**src/rtl/xgemac_pkg.sv**
```systemverilog
// Shared types and helpers for the XGEMAC receive path: FSM state encoding,
// receive word layout, statistics counter width and a saturating add.
package xgemac_pkg;

  localparam int CNT_W     = 16;
  localparam int RX_DATA_W = 64;
  localparam int RX_MOD_W  = 3;

  typedef enum logic [1:0] {
    RX_IDLE  = 2'd0,
    RX_READ  = 2'd1,
    RX_DRAIN = 2'd2
  } rx_state_t;

  typedef struct packed {
    logic [RX_DATA_W-1:0] data;
    logic [RX_MOD_W-1:0]  mod;
    logic                 sop;
    logic                 eop;
    logic                 err;
  } rx_word_t;

  // Adds a small increment and clamps at all-ones instead of wrapping.
  function automatic logic [CNT_W-1:0] sat_add(input logic [CNT_W-1:0] cnt,
                                               input logic [1:0]       inc);
    logic [CNT_W:0] sum;
    sum = {1'b0, cnt} + {{(CNT_W-1){1'b0}}, inc};
    return sum[CNT_W] ? {CNT_W{1'b1}} : sum[CNT_W-1:0];
  endfunction

endpackage

```
**src/rtl/xgemac_sync_fifo.sv**
```systemverilog
// Single-clock skid FIFO with extra-MSB pointers; read data is combinational
// from the head entry and forced to zero while empty.
module xgemac_sync_fifo #(
  parameter  int WIDTH = 8,
  parameter  int DEPTH = 4,
  localparam int AW    = $clog2(DEPTH)
) (
  input  logic             clk,
  input  logic             rst_n,
  input  logic             i_wr_en,
  input  logic [WIDTH-1:0] i_wr_data,
  input  logic             i_rd_en,
  output logic [WIDTH-1:0] o_rd_data,
  output logic             o_full,
  output logic             o_empty,
  output logic [AW:0]      o_count
);

  logic [WIDTH-1:0] r_mem [DEPTH];
  logic [AW:0]      r_wr_ptr;
  logic [AW:0]      r_rd_ptr;
  logic             w_push;
  logic             w_pop;

  assign o_empty = (r_wr_ptr == r_rd_ptr);
  assign o_full  = (r_wr_ptr[AW] != r_rd_ptr[AW]) &&
                   (r_wr_ptr[AW-1:0] == r_rd_ptr[AW-1:0]);
  assign o_count = r_wr_ptr - r_rd_ptr;
  assign w_push  = i_wr_en && !o_full;
  assign w_pop   = i_rd_en && !o_empty;

  always_ff @(posedge clk or negedge rst_n) begin
    if (!rst_n) begin
      r_wr_ptr <= '0;
      r_rd_ptr <= '0;
    end else begin
      if (w_push) r_wr_ptr <= r_wr_ptr + {{AW{1'b0}}, 1'b1};
      if (w_pop)  r_rd_ptr <= r_rd_ptr + {{AW{1'b0}}, 1'b1};
    end
  end

  always_ff @(posedge clk) begin
    if (w_push) r_mem[r_wr_ptr[AW-1:0]] <= i_wr_data;
  end

  assign o_rd_data = o_empty ? '0 : r_mem[r_rd_ptr[AW-1:0]];

endmodule

```
**src/rtl/xgemac_rx_read_ctrl.sv**
```systemverilog
// Pulls frames out of the XGEMAC receive interface with credit-based read
// enables, buffers them in a skid FIFO and keeps frame/error statistics.
module xgemac_rx_read_ctrl
  import xgemac_pkg::*;
#(
  parameter int DATA_W     = 64,
  parameter int MOD_W      = 3,
  parameter int FIFO_DEPTH = 4
) (
  input  logic              clk,
  input  logic              rst,
  output logic              pkt_rx_ren,
  input  logic              pkt_rx_avail,
  input  logic              pkt_rx_val,
  input  logic              pkt_rx_sop,
  input  logic              pkt_rx_eop,
  input  logic              pkt_rx_err,
  input  logic [DATA_W-1:0] pkt_rx_data,
  input  logic [MOD_W-1:0]  pkt_rx_mod,
  output logic              out_valid,
  input  logic              out_ready,
  output logic [DATA_W-1:0] out_data,
  output logic [MOD_W-1:0]  out_mod,
  output logic              out_sop,
  output logic              out_eop,
  output logic              out_err,
  output logic [CNT_W-1:0]  frame_cnt,
  output logic [CNT_W-1:0]  err_frame_cnt,
  output logic [CNT_W-1:0]  proto_err_cnt
);

  localparam int WORD_W = DATA_W + MOD_W + 3;
  localparam int AW     = $clog2(FIFO_DEPTH);

  rx_state_t         r_state;
  rx_state_t         w_state_nxt;
  logic              r_inflight;
  logic              r_in_frame;
  logic [CNT_W-1:0]  r_frame_cnt;
  logic [CNT_W-1:0]  r_err_frame_cnt;
  logic [CNT_W-1:0]  r_proto_err_cnt;
  logic [WORD_W-1:0] w_wr_word;
  logic [WORD_W-1:0] w_rd_word;
  logic              w_full;
  logic              w_empty;
  logic [AW:0]       w_count;
  logic [AW:0]       w_free;
  logic              w_credit_ok;
  logic              w_ren;
  logic              w_eop_seen;
  logic              w_seq_err;
  logic              w_ovf;
  logic [1:0]        w_proto_inc;

  assign w_free      = (AW+1)'(FIFO_DEPTH) - w_count;
  // A read issued last cycle lands this cycle, so its slot is already spoken for.
  assign w_credit_ok = w_free >= ((AW+1)'(2) + {{AW{1'b0}}, r_inflight});
  assign w_eop_seen  = pkt_rx_val && pkt_rx_eop;

  always_comb begin
    w_state_nxt = r_state;
    w_ren       = 1'b0;
    case (r_state)
      RX_IDLE: begin
        if (pkt_rx_avail && (w_free >= (AW+1)'(2))) w_state_nxt = RX_READ;
      end
      RX_READ: begin
        w_ren = w_credit_ok && !w_eop_seen;
        if (w_eop_seen) w_state_nxt = RX_DRAIN;
      end
      RX_DRAIN: w_state_nxt = RX_IDLE;
      default:  w_state_nxt = RX_IDLE;
    endcase
  end

  assign pkt_rx_ren = w_ren;

  always_ff @(posedge clk or negedge rst) begin
    if (!rst) begin
      r_state    <= RX_IDLE;
      r_inflight <= 1'b0;
    end else begin
      r_state    <= w_state_nxt;
      r_inflight <= w_ren;
    end
  end

  assign w_seq_err   = pkt_rx_val && (pkt_rx_sop ? r_in_frame : !r_in_frame);
  assign w_ovf       = pkt_rx_val && w_full;
  assign w_proto_inc = {1'b0, w_seq_err} + {1'b0, w_ovf};

  always_ff @(posedge clk or negedge rst) begin
    if (!rst) begin
      r_in_frame      <= 1'b0;
      r_frame_cnt     <= '0;
      r_err_frame_cnt <= '0;
      r_proto_err_cnt <= '0;
    end else begin
      if (pkt_rx_val) begin
        if (pkt_rx_eop)      r_in_frame <= 1'b0;
        else if (pkt_rx_sop) r_in_frame <= 1'b1;
      end
      r_frame_cnt     <= sat_add(r_frame_cnt, {1'b0, w_eop_seen});
      r_err_frame_cnt <= sat_add(r_err_frame_cnt, {1'b0, w_eop_seen && pkt_rx_err});
      r_proto_err_cnt <= sat_add(r_proto_err_cnt, w_proto_inc);
    end
  end

  assign frame_cnt     = r_frame_cnt;
  assign err_frame_cnt = r_err_frame_cnt;
  assign proto_err_cnt = r_proto_err_cnt;

  assign w_wr_word = {pkt_rx_data, pkt_rx_mod, pkt_rx_sop, pkt_rx_eop, pkt_rx_err};

  xgemac_sync_fifo #(
    .WIDTH (WORD_W),
    .DEPTH (FIFO_DEPTH)
  ) u_fifo (
    .clk       (clk),
    .rst_n     (rst),
    .i_wr_en   (pkt_rx_val),
    .i_wr_data (w_wr_word),
    .i_rd_en   (out_ready),
    .o_rd_data (w_rd_word),
    .o_full    (w_full),
    .o_empty   (w_empty),
    .o_count   (w_count)
  );

  assign out_valid = !w_empty;
  assign {out_data, out_mod, out_sop, out_eop, out_err} = w_rd_word;

endmodule

```
**config.mk**
```make
export PLATFORM = asap7
export DESIGN_NAME = xgemac_rx_read_ctrl
export DESIGN_NICKNAME = d
export VERILOG_FILES = /design/src/rtl/xgemac_pkg.sv /design/src/rtl/xgemac_sync_fifo.sv /design/src/rtl/xgemac_rx_read_ctrl.sv
export SDC_FILE = /design/constraint.sdc
export NUM_CORES = 1
export LEC_CHECK = 0
export ABC_AREA = 1
export BUFFER_PORTS_ARGS = -buffer_cell BUFx2_ASAP7_75t_R
export CORE_MARGIN = 3
export CORE_UTILIZATION = 30
export CORNER = BC
export DETAILED_ROUTE_END_ITERATION = 12
export GPL_ROUTABILITY_DRIVEN = 0
export PLACE_DENSITY = 0.62
export SYNTH_ARGS = -nofsm -noshare
export SYNTH_HDL_FRONTEND = slang
export SYNTH_SLANG_ARGS = --single-unit
```
**constraint.sdc**
```tcl
# times in ps, capacitances in fF
create_clock -name clk -period 300 [get_ports clk]
set_input_delay 60 -clock clk [delete_from_list [all_inputs] [get_ports clk]]
set_output_delay 60 -clock clk [all_outputs]
set_load 5 [all_outputs]
```
# --- Yosys cells after proc, flatten, opt, wreduce, memory -nomap -nowiden ---
# Memories as Yosys holds them, arrays and structs flattened.
# Cells that the tools add are included.
word_totals:
  regBits: 58
  latchBits: 0
  ramBits: 280
  romBits: 0
  inputBits: 75
  output_inout_bits: 120
  word_cells: 56
  mem_count: 1
op_classes:
  addsub: 9
  n_mul: 0
  div_mod_pow: 0
  n_lt_le_gt_ge: 2
  n_eq_ne: 6
  n_shift: 0
  muxes: 13
  n_bitwise: 0
  n_reduce_logical: 17
mem_list:
  columns: ["memory", "depth", "width", "read_ports", "rd_ports_with_merged_regs", "wr", "line", "source"]
  rows:
  - ["u_fifo.r_mem", 4, 70, 1, 0, 1, "xgemac_sync_fifo.sv:19", "logic [WIDTH-1:0] r_mem [DEPTH];"]
op_table:
  columns: ["cell", "count"]
  rows:
  - ["$mux 70", 1]
  - ["$mux 16", 3]
  - ["$add 16x1->17", 2]
  - ["$add 16x2->17", 1]
  - ["$logic_and 1x1->1", 9]
  - ["$add 3x1->3 const B", 2]
  - ["$mux 1", 6]
  - ["$logic_not 1->1", 4]
  - ["$mux 2", 2]
  - ["$ne 2x2->1 const B", 2]
  - ["$pmux 2 s2", 1]
  - ["$reduce_and 2->1", 2]
  - ["$add 2x1->3 const A", 1]
  - ["$eq 3x3->1", 1]
  - ["$ge 3x2->1 const B", 1]
  - ["$ge 3x3->1", 1]
  - ["$sub 3x3->3", 1]
  - ["$sub 3x3->3 const A", 1]
  - ["$add 1x1->2", 1]
  - ["$eq 2x1->1 const B", 1]
  - ["$eq 2x2->1", 1]
  - ["$logic_not 2->1", 1]
  - ["$reduce_bool 2->1", 1]
  - ["$ne 1x1->1", 1]

# --- Longest topological paths before layout ---
# Gate-level depths: netlist (run 1).
depth:
  depth_word: 6
  depth_mapped: 17
  ltp_nobuf: 15

# --- Hierarchy ---
# Synthesis (run 1) repeated with hierarchy kept, for this count alone.
unflattened:
  hier_cells: 2285
  hier_area_um2: 318.763
modules_own_cells:
  columns: ["mod", "n_inst", "cells_per_inst", "area_per_inst_um2", "seq_area_each_um2"]
  rows:
  - ["xgemac_sync_fifo", 1, 1974, 275.402, 83.922]
  - ["xgemac_rx_read_ctrl", 1, 311, 43.361, 19.712]

# --- Worst setup path after synthesis (run 1) ---
# OpenSTA, ideal clock, no wires.
synth_timing:
  path_type: "reg-to-reg"
  startpoint: "register u_fifo.r_rd_ptr[0]"
  endpoint: "register r_proto_err_cnt[7] (netlist: proto_err_cnt[7])"
  setup_ps: 15.4
  arrival_ps: 310.8
  t_required_ps: 284.6
  setup_slack_ps: -26.2
  stages_incl_launch_ff: 18
  path_buffers: 2
  synth_period_minus_slack_ps: 326.2
  path_cell_list: "DFFASRHQNx1 -> BUFx6f -> INVx4 -> NOR2x2 -> NOR2x1 -> NAND2x1 -> INVx1 -> AND3x1 -> FAx1 -> NOR2x1 -> NAND2x1 -> NOR2x1 -> INVx1 -> OR4x1 -> NOR2x1 -> NAND2x1 -> BUFx4f -> OAI21x1"
synth_between:
  elab_chain_len: 6
synth_rtl:
  columns: ["item", "line", "source"]
  rows:
  - ["start: declaration", "xgemac_sync_fifo.sv:21", "logic [AW:0] r_rd_ptr;"]
  - ["start signal: assignment", "xgemac_sync_fifo.sv:38", "if (w_pop) r_rd_ptr <= r_rd_ptr + {{AW{1'b0}}, 1'b1};"]
  - ["$eq 2x2->1", "xgemac_sync_fifo.sv:27", "(r_wr_ptr[AW-1:0] == r_rd_ptr[AW-1:0]);"]
  - ["$logic_and 1x1->1", "xgemac_sync_fifo.sv:26", "assign o_full = (r_wr_ptr[AW] != r_rd_ptr[AW]) &&"]
  - ["$logic_and 1x1->1", "xgemac_rx_read_ctrl.sv:89", "assign w_ovf = pkt_rx_val && w_full;"]
  - ["$add 1x1->2", "xgemac_rx_read_ctrl.sv:90", "assign w_proto_inc = {1'b0, w_seq_err} + {1'b0, w_ovf};"]
  - ["$add 16x2->17", "xgemac_pkg.sv:27", "sum = {1'b0, cnt} + {{(CNT_W-1){1'b0}}, inc};"]
  - ["$mux 16", "xgemac_pkg.sv:28", "return sum[CNT_W] ? {CNT_W{1'b1}} : sum[CNT_W-1:0];"]
  - ["end signal: assignment", "xgemac_rx_read_ctrl.sv:105", "r_proto_err_cnt <= sat_add(r_proto_err_cnt, w_proto_inc);"]
  - ["end: declaration", "xgemac_rx_read_ctrl.sv:41", "logic [CNT_W-1:0] r_proto_err_cnt;"]
# Every way passes these cells.
# A chain may end at the register's enable or synchronous reset.

# --- Final worst setup path (run 1) ---
layout_timing:
  startpoint: "register u_fifo.r_rd_ptr[0]"
  endpoint: "output out_data[50]"
layout_between:
  elab_chain_len: 2
  elab_cells_between_ends: 3
  classes_between: "eq/ne (1); mux (1); memory (1)"
layout_rtl:
  columns: ["item", "line", "source"]
  rows:
  - ["$mem_v2 4x70 or $eq 3x3->1 (tied branches)", null, null]
  - ["$mux 70 *", "xgemac_sync_fifo.sv:46", "assign o_rd_data = o_empty ? '0 : r_mem[r_rd_ptr[AW-1:0]];"]
  - ["end: declaration", "xgemac_rx_read_ctrl.sv:22", "output logic [DATA_W-1:0] out_data,"]
# Mark *: on every way between the ends. The rest lies on a longest branch, timed or not.

==> reports/qor.yml, run 1 <==
status:
  status: "finished with violations"
  violations: "negative setup slack"
power:
  comb_power_share_pct: 60.5
  seq_power_share_pct: 28.4
  power_density_mw_per_mm2: 40900
  p_sw_share_pct: 39.7
  p_leak_nw: 163
  p_sw_mw: 4.64
  p_int_mw: 7.04
  clkPwrFrac_pct: 11.0
  irDropWorstVdd_mv: 9.61
worst_setup_path:
  critical_path.startpoint_type: "flip-flop"
  max_stage_delay_ps: 43
  critPathMaxFanout: 6
  crit_required_ps: 240
  crit_family: "buffers and inverters"
  path_cells: "BUFx3, INVx5, BUFx6f, NAND2x2, NAND2x2, INVx2, NAND2x2, BUFx6f, BUFx12f, OA21x2, BUFx6f"
  rrSetupSlack_ps: -7
  crit_type: "reg2out"
  crit_slowest_cell: "DFFASRHQNx1"
  crit_start: "u_fifo.r_rd_ptr[0]"
  crit_buf_inv: 7
  endpoint_kind: "output port"
  cp.arrival_ps: 267
  r2r_start: "u_fifo.r_rd_ptr[0]"
drt:
  remaining_drc_errors: 0
  drt_iter0_markers: 235
  ant_nets: 0
  viasPerCell: 6.88
  routed_wl_um: 6170
  drtPass1Iterations: 4
  num_vias: 16928
  wl_per_cell_um: 2.51
logic_synthesis:
  synth_area_leaders: "DFFHQNx1 33%, OAI21x1 15%, DFFASRHQNx1 9.0%, OA21x2 9.0%, INVx1 7.4%"
  yosysSeqAreaShare_pct: 42.3
  avgSynthCellArea_um2: 0.127
  yosys_warnings: 1
  synth_cells: 1934
  synth_top_area_cell: "DFFHQNx1"
  netlist_area_um2: 245
  ys_ff_latch: 338
  ys_types: 35
  synth_top_area_share_pct: 33.3
layout:
  area_growth_pct: 16.5
  design_area_um2: 285
  final_core_util_pct: 35.6
  nets: 2263
  diodes: 0
  drive_gt1_share_pct: 28.3
floorplanning:
  num_rows: 104
  die_width_um: 34.6
  core_um2: 801
  initial_core_util_pct: 30.6
  die-area_mm2: 0.00120
  die_height_um: 34.6
  io_pins: 195
grt:
  first_global_vias: 15442
  grt_max_degree: 59
  grt_remaining_overflow: 0
  grt_first_pass_wirelength_um: 9060
  grt_usage_pct: 6.00
clock_tree:
  ctsHoldBuffers: 0
  htreeDepth: 1
  clock-sinks: 338
  clkSlewWorstSetupHoldPaths_ps: 20
  clock-root-buffer: "BUFx8"
  cts_tree: "done"
  clock_latency_ps: 72
  clockBufferDepth: 3
  numCtsBuffers: 20
sta:
  fmax_mhz: 3060
  post-route-period-util_pct: 109
  tns_ps: -1815
  rsz0062_at_grt: "yes"
  setup-violations-final: 87
  maxSlewViolCount: 0
  worst_slack_ps: -27.2
  whs_ps: 5.97
  tightest_slew_ps: 197
  min_period_ps: 327
  clock_skew_ps: 6.99
  hold_viol: 0
  slew_headroom_pct: 38.3
placed_design:
  port_buffers: 194
  place_hpwl_um: 4200
  place_area_um2: 263
  pre_cts_ws_ps: -4.61
hold_path:
  min-delay-start: "pkt_rx_data[57]"
  hold_class: "in2reg"
flow_run:
  maxCapViolations: 0
## Yosys cell counts (all sizes together)
master / instances
AND2: 21
AND3: 12
AND4: 1
AO21: 151
AO22: 70
AO32: 3
AOI21: 4
AOI22: 1
BUF: 125
DFFASRHQN: 58
DFFHQN: 280
FA: 1
INV: 418
MAJ: 1
NAND2: 43
NAND3: 9
NOR2: 186
NOR3: 4
OA21: 215
OAI21: 308
OR2: 1
OR4: 3
TIEHI: 1
XOR2: 18
## cells by family (layout without fill, tap and decap cells)
kind of cell | Yosys count | count (layout) | share of synthesized area [%]
xor gates and xnor gates | 18 | 18 | 1.18
AOI/OAI and AO/OA | 752 | 752 | 33.2
and+or+nand+nor | 280 | 280 | 10.7
buffers and inverters | 543 | 751 | 12.5
other | 1 | 58 | 0.0179
adders and majority gates | 2 | 2 | 0.137
DFF | 338 | 338 | 42.3
## stage by stage
step | std cells | power [mW]
after floorplan | 1991 | 8.32
after global placement | 2371 | 9.29
after detailed placement | 2371 | 9.34
after CTS | 2445 | 11.4
after global routing | 2460 | 12.1
final | 2460 | 11.7
## cell type report
type                       count  area [µm²]
inverter                     418        18.5
timing repair buffer         299        34.3
tie                           58        2.54
clock inverter                 4       0.321
multi-input combinational   1052         111
fill                        3763         515
tap                          261        7.61
sequential                   338         104
clock buffer                  30        7.26
## tightest hold or removal path: cells and delay by family
| kind | cells | cell delay, ps |
|---|---|---|
| compound gates | 1 | 8 |
| buf+inv | 2 | 24 |
## layout by cell type, fill, tap and decap left out, drive strengths merged
cell | synthesis | routed
AND2 | 21 | 21
AO21 | 151 | 151
DFFHQN | 280 | 280
TIEHI | 1 | 58
NAND2 | 43 | 43
NOR2 | 186 | 186
OR4 | 3 | 3
NOR3 | 4 | 4
FA | 1 | 1
OAI21 | 308 | 308
AO32 | 3 | 3
AND3 | 12 | 12
NAND3 | 9 | 9
AND4 | 1 | 1
OR2 | 1 | 1
AOI21 | 4 | 4
OA21 | 215 | 215
MAJ | 1 | 1
DFFASRHQN | 58 | 58
AO22 | 70 | 70
INV | 418 | 422
AOI22 | 1 | 1
BUF | 125 | 329
XOR2 | 18 | 18
## state kept, by name (all words and copies together) (netlist names)
signal	flops
proto_err_cnt	16
u_fifo.r_mem	280
u_fifo.r_wr_ptr	3
u_fifo.r_rd_ptr	3
frame_cnt	16
err_frame_cnt	16
r_state	2
r_inflight	1
r_in_frame	1
## routing by layer
metal	track usage [%]	wire, µm
M4	1.80	558
M3	12.3	2960
M5	1.26	195
M6	0	0
M2	13.6	2450
M7	0	0
## power groups by stage
stage | combinational [mW] | clock (mW) | sequential [mW]
finish | 7.07 | 1.29 | 3.32
global placement | 5.91 | 0 | 3.38
detailed placement | 5.96 | 0 | 3.39
CTS | 6.78 | 1.31 | 3.33
floorplan | 4.97 | 0 | 3.36
global route | 7.40 | 1.36 | 3.36
## final timing paths
path	end	cells after the start
max	out_data[50]	11
min	u_fifo.r_mem[2][63]	3
max reg2reg	proto_err_cnt[13]	18
min reg2reg	frame_cnt[11]	1
max in group asynchronous	frame_cnt[0]	1
min in group asynchronous	proto_err_cnt[11]	1
## what timing repair did
action,in CTS,in global routing
setup buffers,24,12
pin swaps,30,7
setup endpoints to repair,83,87
cloned,17,3
endpoints found under the hold margin,0,0
resized for setup,233,87
Note: power is estimated with default switching activity, not from simulation.
==> run 2, diff against run 1 <==
--- a/config.mk
+++ b/config.mk
@@ -12,7 +12,7 @@
 export CORNER = BC
 export DETAILED_ROUTE_END_ITERATION = 12
 export GPL_ROUTABILITY_DRIVEN = 0
-export PLACE_DENSITY = 0.62
+export PLACE_DENSITY = 0.54
 export SYNTH_ARGS = -nofsm -noshare
 export SYNTH_HDL_FRONTEND = slang
 export SYNTH_SLANG_ARGS = --single-unit
==> run 2 against run 1 <==
  * The run still ends with negative setup slack unresolved
  * Worst hold slack better by 3.4 ps
  * Power up 0.36%
  * Worst setup slack worse by 14 ps
  * Core utilization down 0.15 points
  * Sequential cell count unchanged
  * Fmax down 4.2%
  * Non-clock buffer count down 10
  * Via count down 0.61%
  * Wire length up 3.8%
  * Clock-buffer cell count unchanged
  * Clock skew down 1.3 ps
==> reports/qor.yml, run 2 (same netlist as run 1, synthesis figures left out) <==
status:
  status: "finished with violations"
  violations: "negative setup slack"
clock_tree:
  cts_tree: "done"
  numCtsBuffers: 20
  clock_latency_ps: 70
  ctsHoldBuffers: 0
  clock-sinks: 338
  clock-root-buffer: "BUFx8"
  clkSlewWorstSetupHoldPaths_ps: 16
  clockBufferDepth: 3
  htreeDepth: 1
worst_setup_path:
  path_cells: "XOR2x1, NOR2x1, NAND2x1, INVx1, BUFx3, NAND2x2, BUFx6f, BUFx12f, OA21x2, BUFx6f"
  crit_path_frequent_cell: "BUFx6f"
  crit_required_ps: 240
  crit_type: "reg2out"
  crit_slowest_cell: "DFFASRHQNx1"
  endpoint_kind: "output port"
  crit_buf_inv: 5
  max_stage_delay_ps: 52
  cp.arrival_ps: 281
  critPathMaxFanout: 9
  crit_family: "buffers and inverters"
  critical_path.startpoint_type: "flip-flop"
layout:
  area_growth_pct: 16.0
  final_common_cell: "INVx1"
  final_core_util_pct: 35.5
  final_cell_mix: "414 x INVx1, 308 x OAI21x1, 280 x DFFHQNx1"
  nets: 2253
  diodes: 0
  drive_gt1_share_pct: 28.6
  design_area_um2: 284
  nFillCells: 3818
  largest_register_ffs: 280
drt:
  routed_wl_um: 6410
  drtPass1Iterations: 4
  drt_iter0_markers: 254
  remaining_drc_errors: 0
  wl_per_cell_um: 2.61
  viasPerCell: 6.86
  ant_nets: 0
  num_vias: 16824
sta:
  tightest_slew_ps: 270
  fmax_mhz: 2930
  rsz0062_at_grt: "yes"
  clock_skew_ps: 5.72
  slew_headroom_pct: 15.6
  hold_viol: 0
  maxSlewViolCount: 0
  min_period_ps: 341
  worst_slack_ps: -41.5
  setup-violations-final: 87
  post-route-period-util_pct: 114
floorplanning:
  die_height_um: 34.6
  die_width_um: 34.6
  core_um2: 801
  io_pins: 195
  initial_core_util_pct: 30.6
  num_rows: 104
  die-area_mm2: 0.00120
power:
  p_total_mw: 11.7
  p_sw_share_pct: 39.9
  clkPwrFrac_pct: 11.7
  seq_power_share_pct: 28.4
  irDropWorstVdd_mv: 14.4
  p_sw_mw: 4.68
  power_density_mw_per_mm2: 41300
  p_int_mw: 7.05
  p_leak_nw: 162
  comb_power_share_pct: 60.0
flow_run:
  maxCapViolations: 0
grt:
  m3_usage_pct: 12.5
  busiest_layer: "M2"
  grt_first_pass_wirelength_um: 9190
  grt_usage_pct: 6.11
  grt_max_degree: 73
  grt_util_m4_pct: 1.93
  grt_remaining_overflow: 0
  m2_usage_pct: 13.6
  first_global_vias: 15460
placed_design:
  place_hpwl_um: 4090
  port_buffers: 194
  place_area_um2: 263
hold_path:
  hold_class: "in2reg"
-- run 2: changes by cell type in the layout (fill, tap and decap cells not counted), moves of 2 or more --
cell / change
AO22x1: -13
AO22x2: +13
BUFx12f: -5
BUFx4: -4
BUFx4f: -3
INVx3: +2
-- run 2: path summary, 6_finish.rpt --
check | from | end | slack [ps] | depth (start not counted)
worst max-delay path | u_fifo.r_rd_ptr[1] | out_data[27] | -41 | 10
worst min-delay path | pkt_rx_data[44] | u_fifo.r_mem[0][50] | 9 | 3
worst max register to register | u_fifo.r_rd_ptr[0] | proto_err_cnt[8] | -4 | 17
worst min register to register | frame_cnt[11] | frame_cnt[11] | 39 | 1
max in group asynchronous | rst | r_inflight | 231 | 1
min in group asynchronous | rst | err_frame_cnt[14] | 30 | 1
-- run 2: layout make-up --
| type | instances | area, µm² | share of cell area (%) |
|---|---|---|---|
| Tap cell | 261 | 7.61 | 2.68 |
| Sequential cell | 338 | 104 | 36.5 |
| Timing Repair Buffer | 289 | 32.3 | 11.4 |
| Clock buffer | 30 | 7.77 | 2.73 |
| Tie cell | 58 | 2.54 | 0.893 |
| Multi-Input combinational cell | 1052 | 111 | 39.2 |
| Clock inverter | 6 | 0.452 | 0.159 |
| Inverter | 418 | 18.4 | 6.49 |
-- run 2: per-layer routing --
| layer | share of wire [%] | routed length [µm] |
|---|---|---|
| M7 | 0 | 0 |
| M3 | 48 | 3070 |
| M2 | 41 | 2600 |
| M4 | 8.0 | 511 |
| M6 | 0 | 0 |
| M5 | 3.5 | 227 |
-- run 2: worst min-delay path, stage by stage --
cell	delay, ps
BUFx2	11
INVx1	14
OAI21x1	8
-- run 2: power by group through the flow --
stage	logic [mW]	registers [mW]	clock network (mW)
global route	7.36	3.36	1.44
detailed placement	5.97	3.39	0
floorplan	4.97	3.36	0
CTS	6.62	3.33	1.39
finish	7.03	3.33	1.37
global placement	5.93	3.38	0
-- run 2: what timing repair did --
action	CTS	global route
gates cloned	7	11
pin swaps	22	10
setup buffers	18	14
gates resized for setup	195	114
setup endpoints to repair	84	87
-- run 2: through the flow --
stage	setup TNS (ps)	instances	hold WS [ps]	worst slack, ps
2_1_floorplan	-152	1991	37.2	-15.4
5_1_grt	-3992	2452	4.35	-56.2
3_3_place_gp	-114	2369	38.4	-6.18
3_5_place_dp	-202	2369	38.9	-7.29
6_report	-2795	2452	9.35	-41.5
4_1_cts	-2968	2430	1.73	-44.1
==> run 3, diff against run 2 <==
--- a/config.mk
+++ b/config.mk
@@ -6,13 +6,15 @@
 export NUM_CORES = 1
 export LEC_CHECK = 0
 export ABC_AREA = 1
+export ABC_CLOCK_PERIOD_IN_PS = 425
 export BUFFER_PORTS_ARGS = -buffer_cell BUFx2_ASAP7_75t_R
 export CORE_MARGIN = 3
 export CORE_UTILIZATION = 30
 export CORNER = BC
+export CTS_BUF_LIST = BUFx8_ASAP7_75t_R
 export DETAILED_ROUTE_END_ITERATION = 12
 export GPL_ROUTABILITY_DRIVEN = 0
-export PLACE_DENSITY = 0.54
+export PLACE_DENSITY = 0.52
 export SYNTH_ARGS = -nofsm -noshare
 export SYNTH_HDL_FRONTEND = slang
 export SYNTH_SLANG_ARGS = --single-unit
==> constraint.sdc (replaced) <==
# times in ps, capacitances in fF
create_clock -name clk -period 425 [get_ports clk]
set_input_delay 85 -clock clk [delete_from_list [all_inputs] [get_ports clk]]
set_output_delay 85 -clock clk [all_outputs]
set_load 5 [all_outputs]
==> run 3 against run 2 <==
  * The flow now finishes without violations
  * Combinational power decreased by 41%
  * Sequential power decreased by 29%
  * Via count decreased by 1.4%
  * Largest cell class unchanged
  * Highest routed layer unchanged
==> reports/qor.yml, run 3 (same netlist as run 1, synthesis figures left out) <==
sta:
  hold_viol: 0
  setup-violations-final: 0
  tns_ps: 0
  post-route-period-util_pct: 95.8
  fmax_mhz: 2450
  slew_headroom_pct: 23.6
  clock_skew_ps: 3.89
  worst_slack_ps: 17.6
  tightest_slew_ps: 245
  whs_ps: 39.6
  min_period_ps: 407
  maxSlewViolCount: 0
  rsz0062_at_grt: "no"
grt:
  grt_max_degree: 94
  grt_usage_pct: 6.03
  grt_remaining_overflow: 0
  first_global_vias: 15494
  grt_first_pass_wirelength_um: 9060
power:
  power_density_mw_per_mm2: 27700
  irDropWorstVdd_mv: 4.84
  p_total_mw: 7.52
  p_leak_nw: 144
worst_setup_path:
  cp.arrival_ps: 322
  critPathMaxFanout: 36
  critical_path.startpoint_type: "flip-flop"
  crit_buf_inv: 3
  crit_slowest_cell: "DFFASRHQNx1"
  cp.depth: 8
  reg2regPathDepth: 14
  crit_type: "reg2out"
  path_cells: "NOR2x2, NOR2x1, NAND2x1, INVx1, NAND2x2, BUFx6f, OA21x2, BUFx2"
  crit_family: "simple AND/OR/NAND/NOR gates"
  crit_required_ps: 340
  endpoint_kind: "output port"
  max_stage_delay_ps: 62
drt:
  ant_nets: 0
  remaining_drc_errors: 0
  drtPass1Iterations: 4
  routed_wl_um: 6120
  wl_per_cell_um: 2.52
  viasPerCell: 6.82
  drt_iter0_markers: 225
  num_vias: 16582
clock_tree:
  clock-root-buffer: "BUFx8"
  clock-sinks: 338
  htreeDepth: 2
  clock_latency_ps: 66
  cts_tree: "done"
  clkSlewWorstSetupHoldPaths_ps: 11
  clockBufferDepth: 3
  numCtsBuffers: 43
hold_path:
  hold_class: "reg2reg"
  whs_path_depth: 1
floorplanning:
  die_width_um: 34.6
  core_um2: 801
  die_height_um: 34.6
  initial_core_util_pct: 30.6
  die-area_mm2: 0.00120
  num_rows: 104
  io_pins: 195
layout:
  final_common_cell: "INVx1"
  largest_register_ffs: 280
  drive_gt1_share_pct: 25.7
  area_growth_pct: 10.8
  diodes: 0
  final_cell_mix: "432 x INVx1, 308 x OAI21x1, 280 x DFFHQNx1"
  nets: 2214
  final_core_util_pct: 33.9
placed_design:
  pre_cts_ws_ps: 38.5
  port_buffers: 194
  place_hpwl_um: 3980
status:
  status: "complete, no violations"
flow_run:
  maxCapViolations: 0
-- run 3: cell types whose count changed in the layout (fill, tap and decap cells not counted), moves of 25 or more --
cell    change
AO22x1     +25
AO22x2     -25
BUFx2      +68
BUFx3      -28
BUFx6f     -86
BUFx8      +46
-- run 3: path summary, 6_finish.rpt --
check,start,endpoint,slack (ps)
max reg2reg,u_fifo.r_wr_ptr[0],proto_err_cnt[6],54
min reg2reg,frame_cnt[11],frame_cnt[11],40
max,u_fifo.r_wr_ptr[0],out_data[45],18
min,frame_cnt[11],frame_cnt[11],40
max in group asynchronous,rst,frame_cnt[10],325
min in group asynchronous,rst,err_frame_cnt[15],56
-- run 3: layer usage --
layer  share of wire, %  GRT usage, %  up-vias  wire (µm)
M3                   47          12.1      654       2870
M6                    0             0        0          0
M5                  4.8          1.91        0        294
M1                    -             -     6498          -
M2                   40          13.1     9237       2450
M4                  8.3          2.18      193        505
M7                    0             0        -          0
-- run 3: area by class of cell --
cell class | count | area [µm²]
clock inverter | 26 | 1.33
multi-input combinational | 1053 | 111
timing repair buffer | 226 | 17.8
fill | 3825 | 529
tap | 261 | 7.61
inverter | 418 | 18.4
tie | 58 | 2.54
sequential | 338 | 104
clock buffer | 52 | 9.10
-- run 3: through the flow --
step | area [µm²] | cells
after floorplan | 247 | 1991
after global placement | 260 | 2347
after detailed placement | 260 | 2347
after CTS | 271 | 2429
after global routing | 271 | 2432
final | 271 | 2432
-- run 3: power by group --
group | switching [mW] | leakage [nW] | internal [mW]
registers | 0.182 | 50.8 | 2.17
logic | 2.49 | 84.4 | 1.66
clock network | 0.458 | 8.55 | 0.566
-- run 3: timing repair --
action	4_1_cts	5_1_grt
endpoints found under the setup margin	58	31
pin swaps	1	0
cloned	1	0
resized for setup	0	1
setup buffers	3	3
hold buffers	0	0
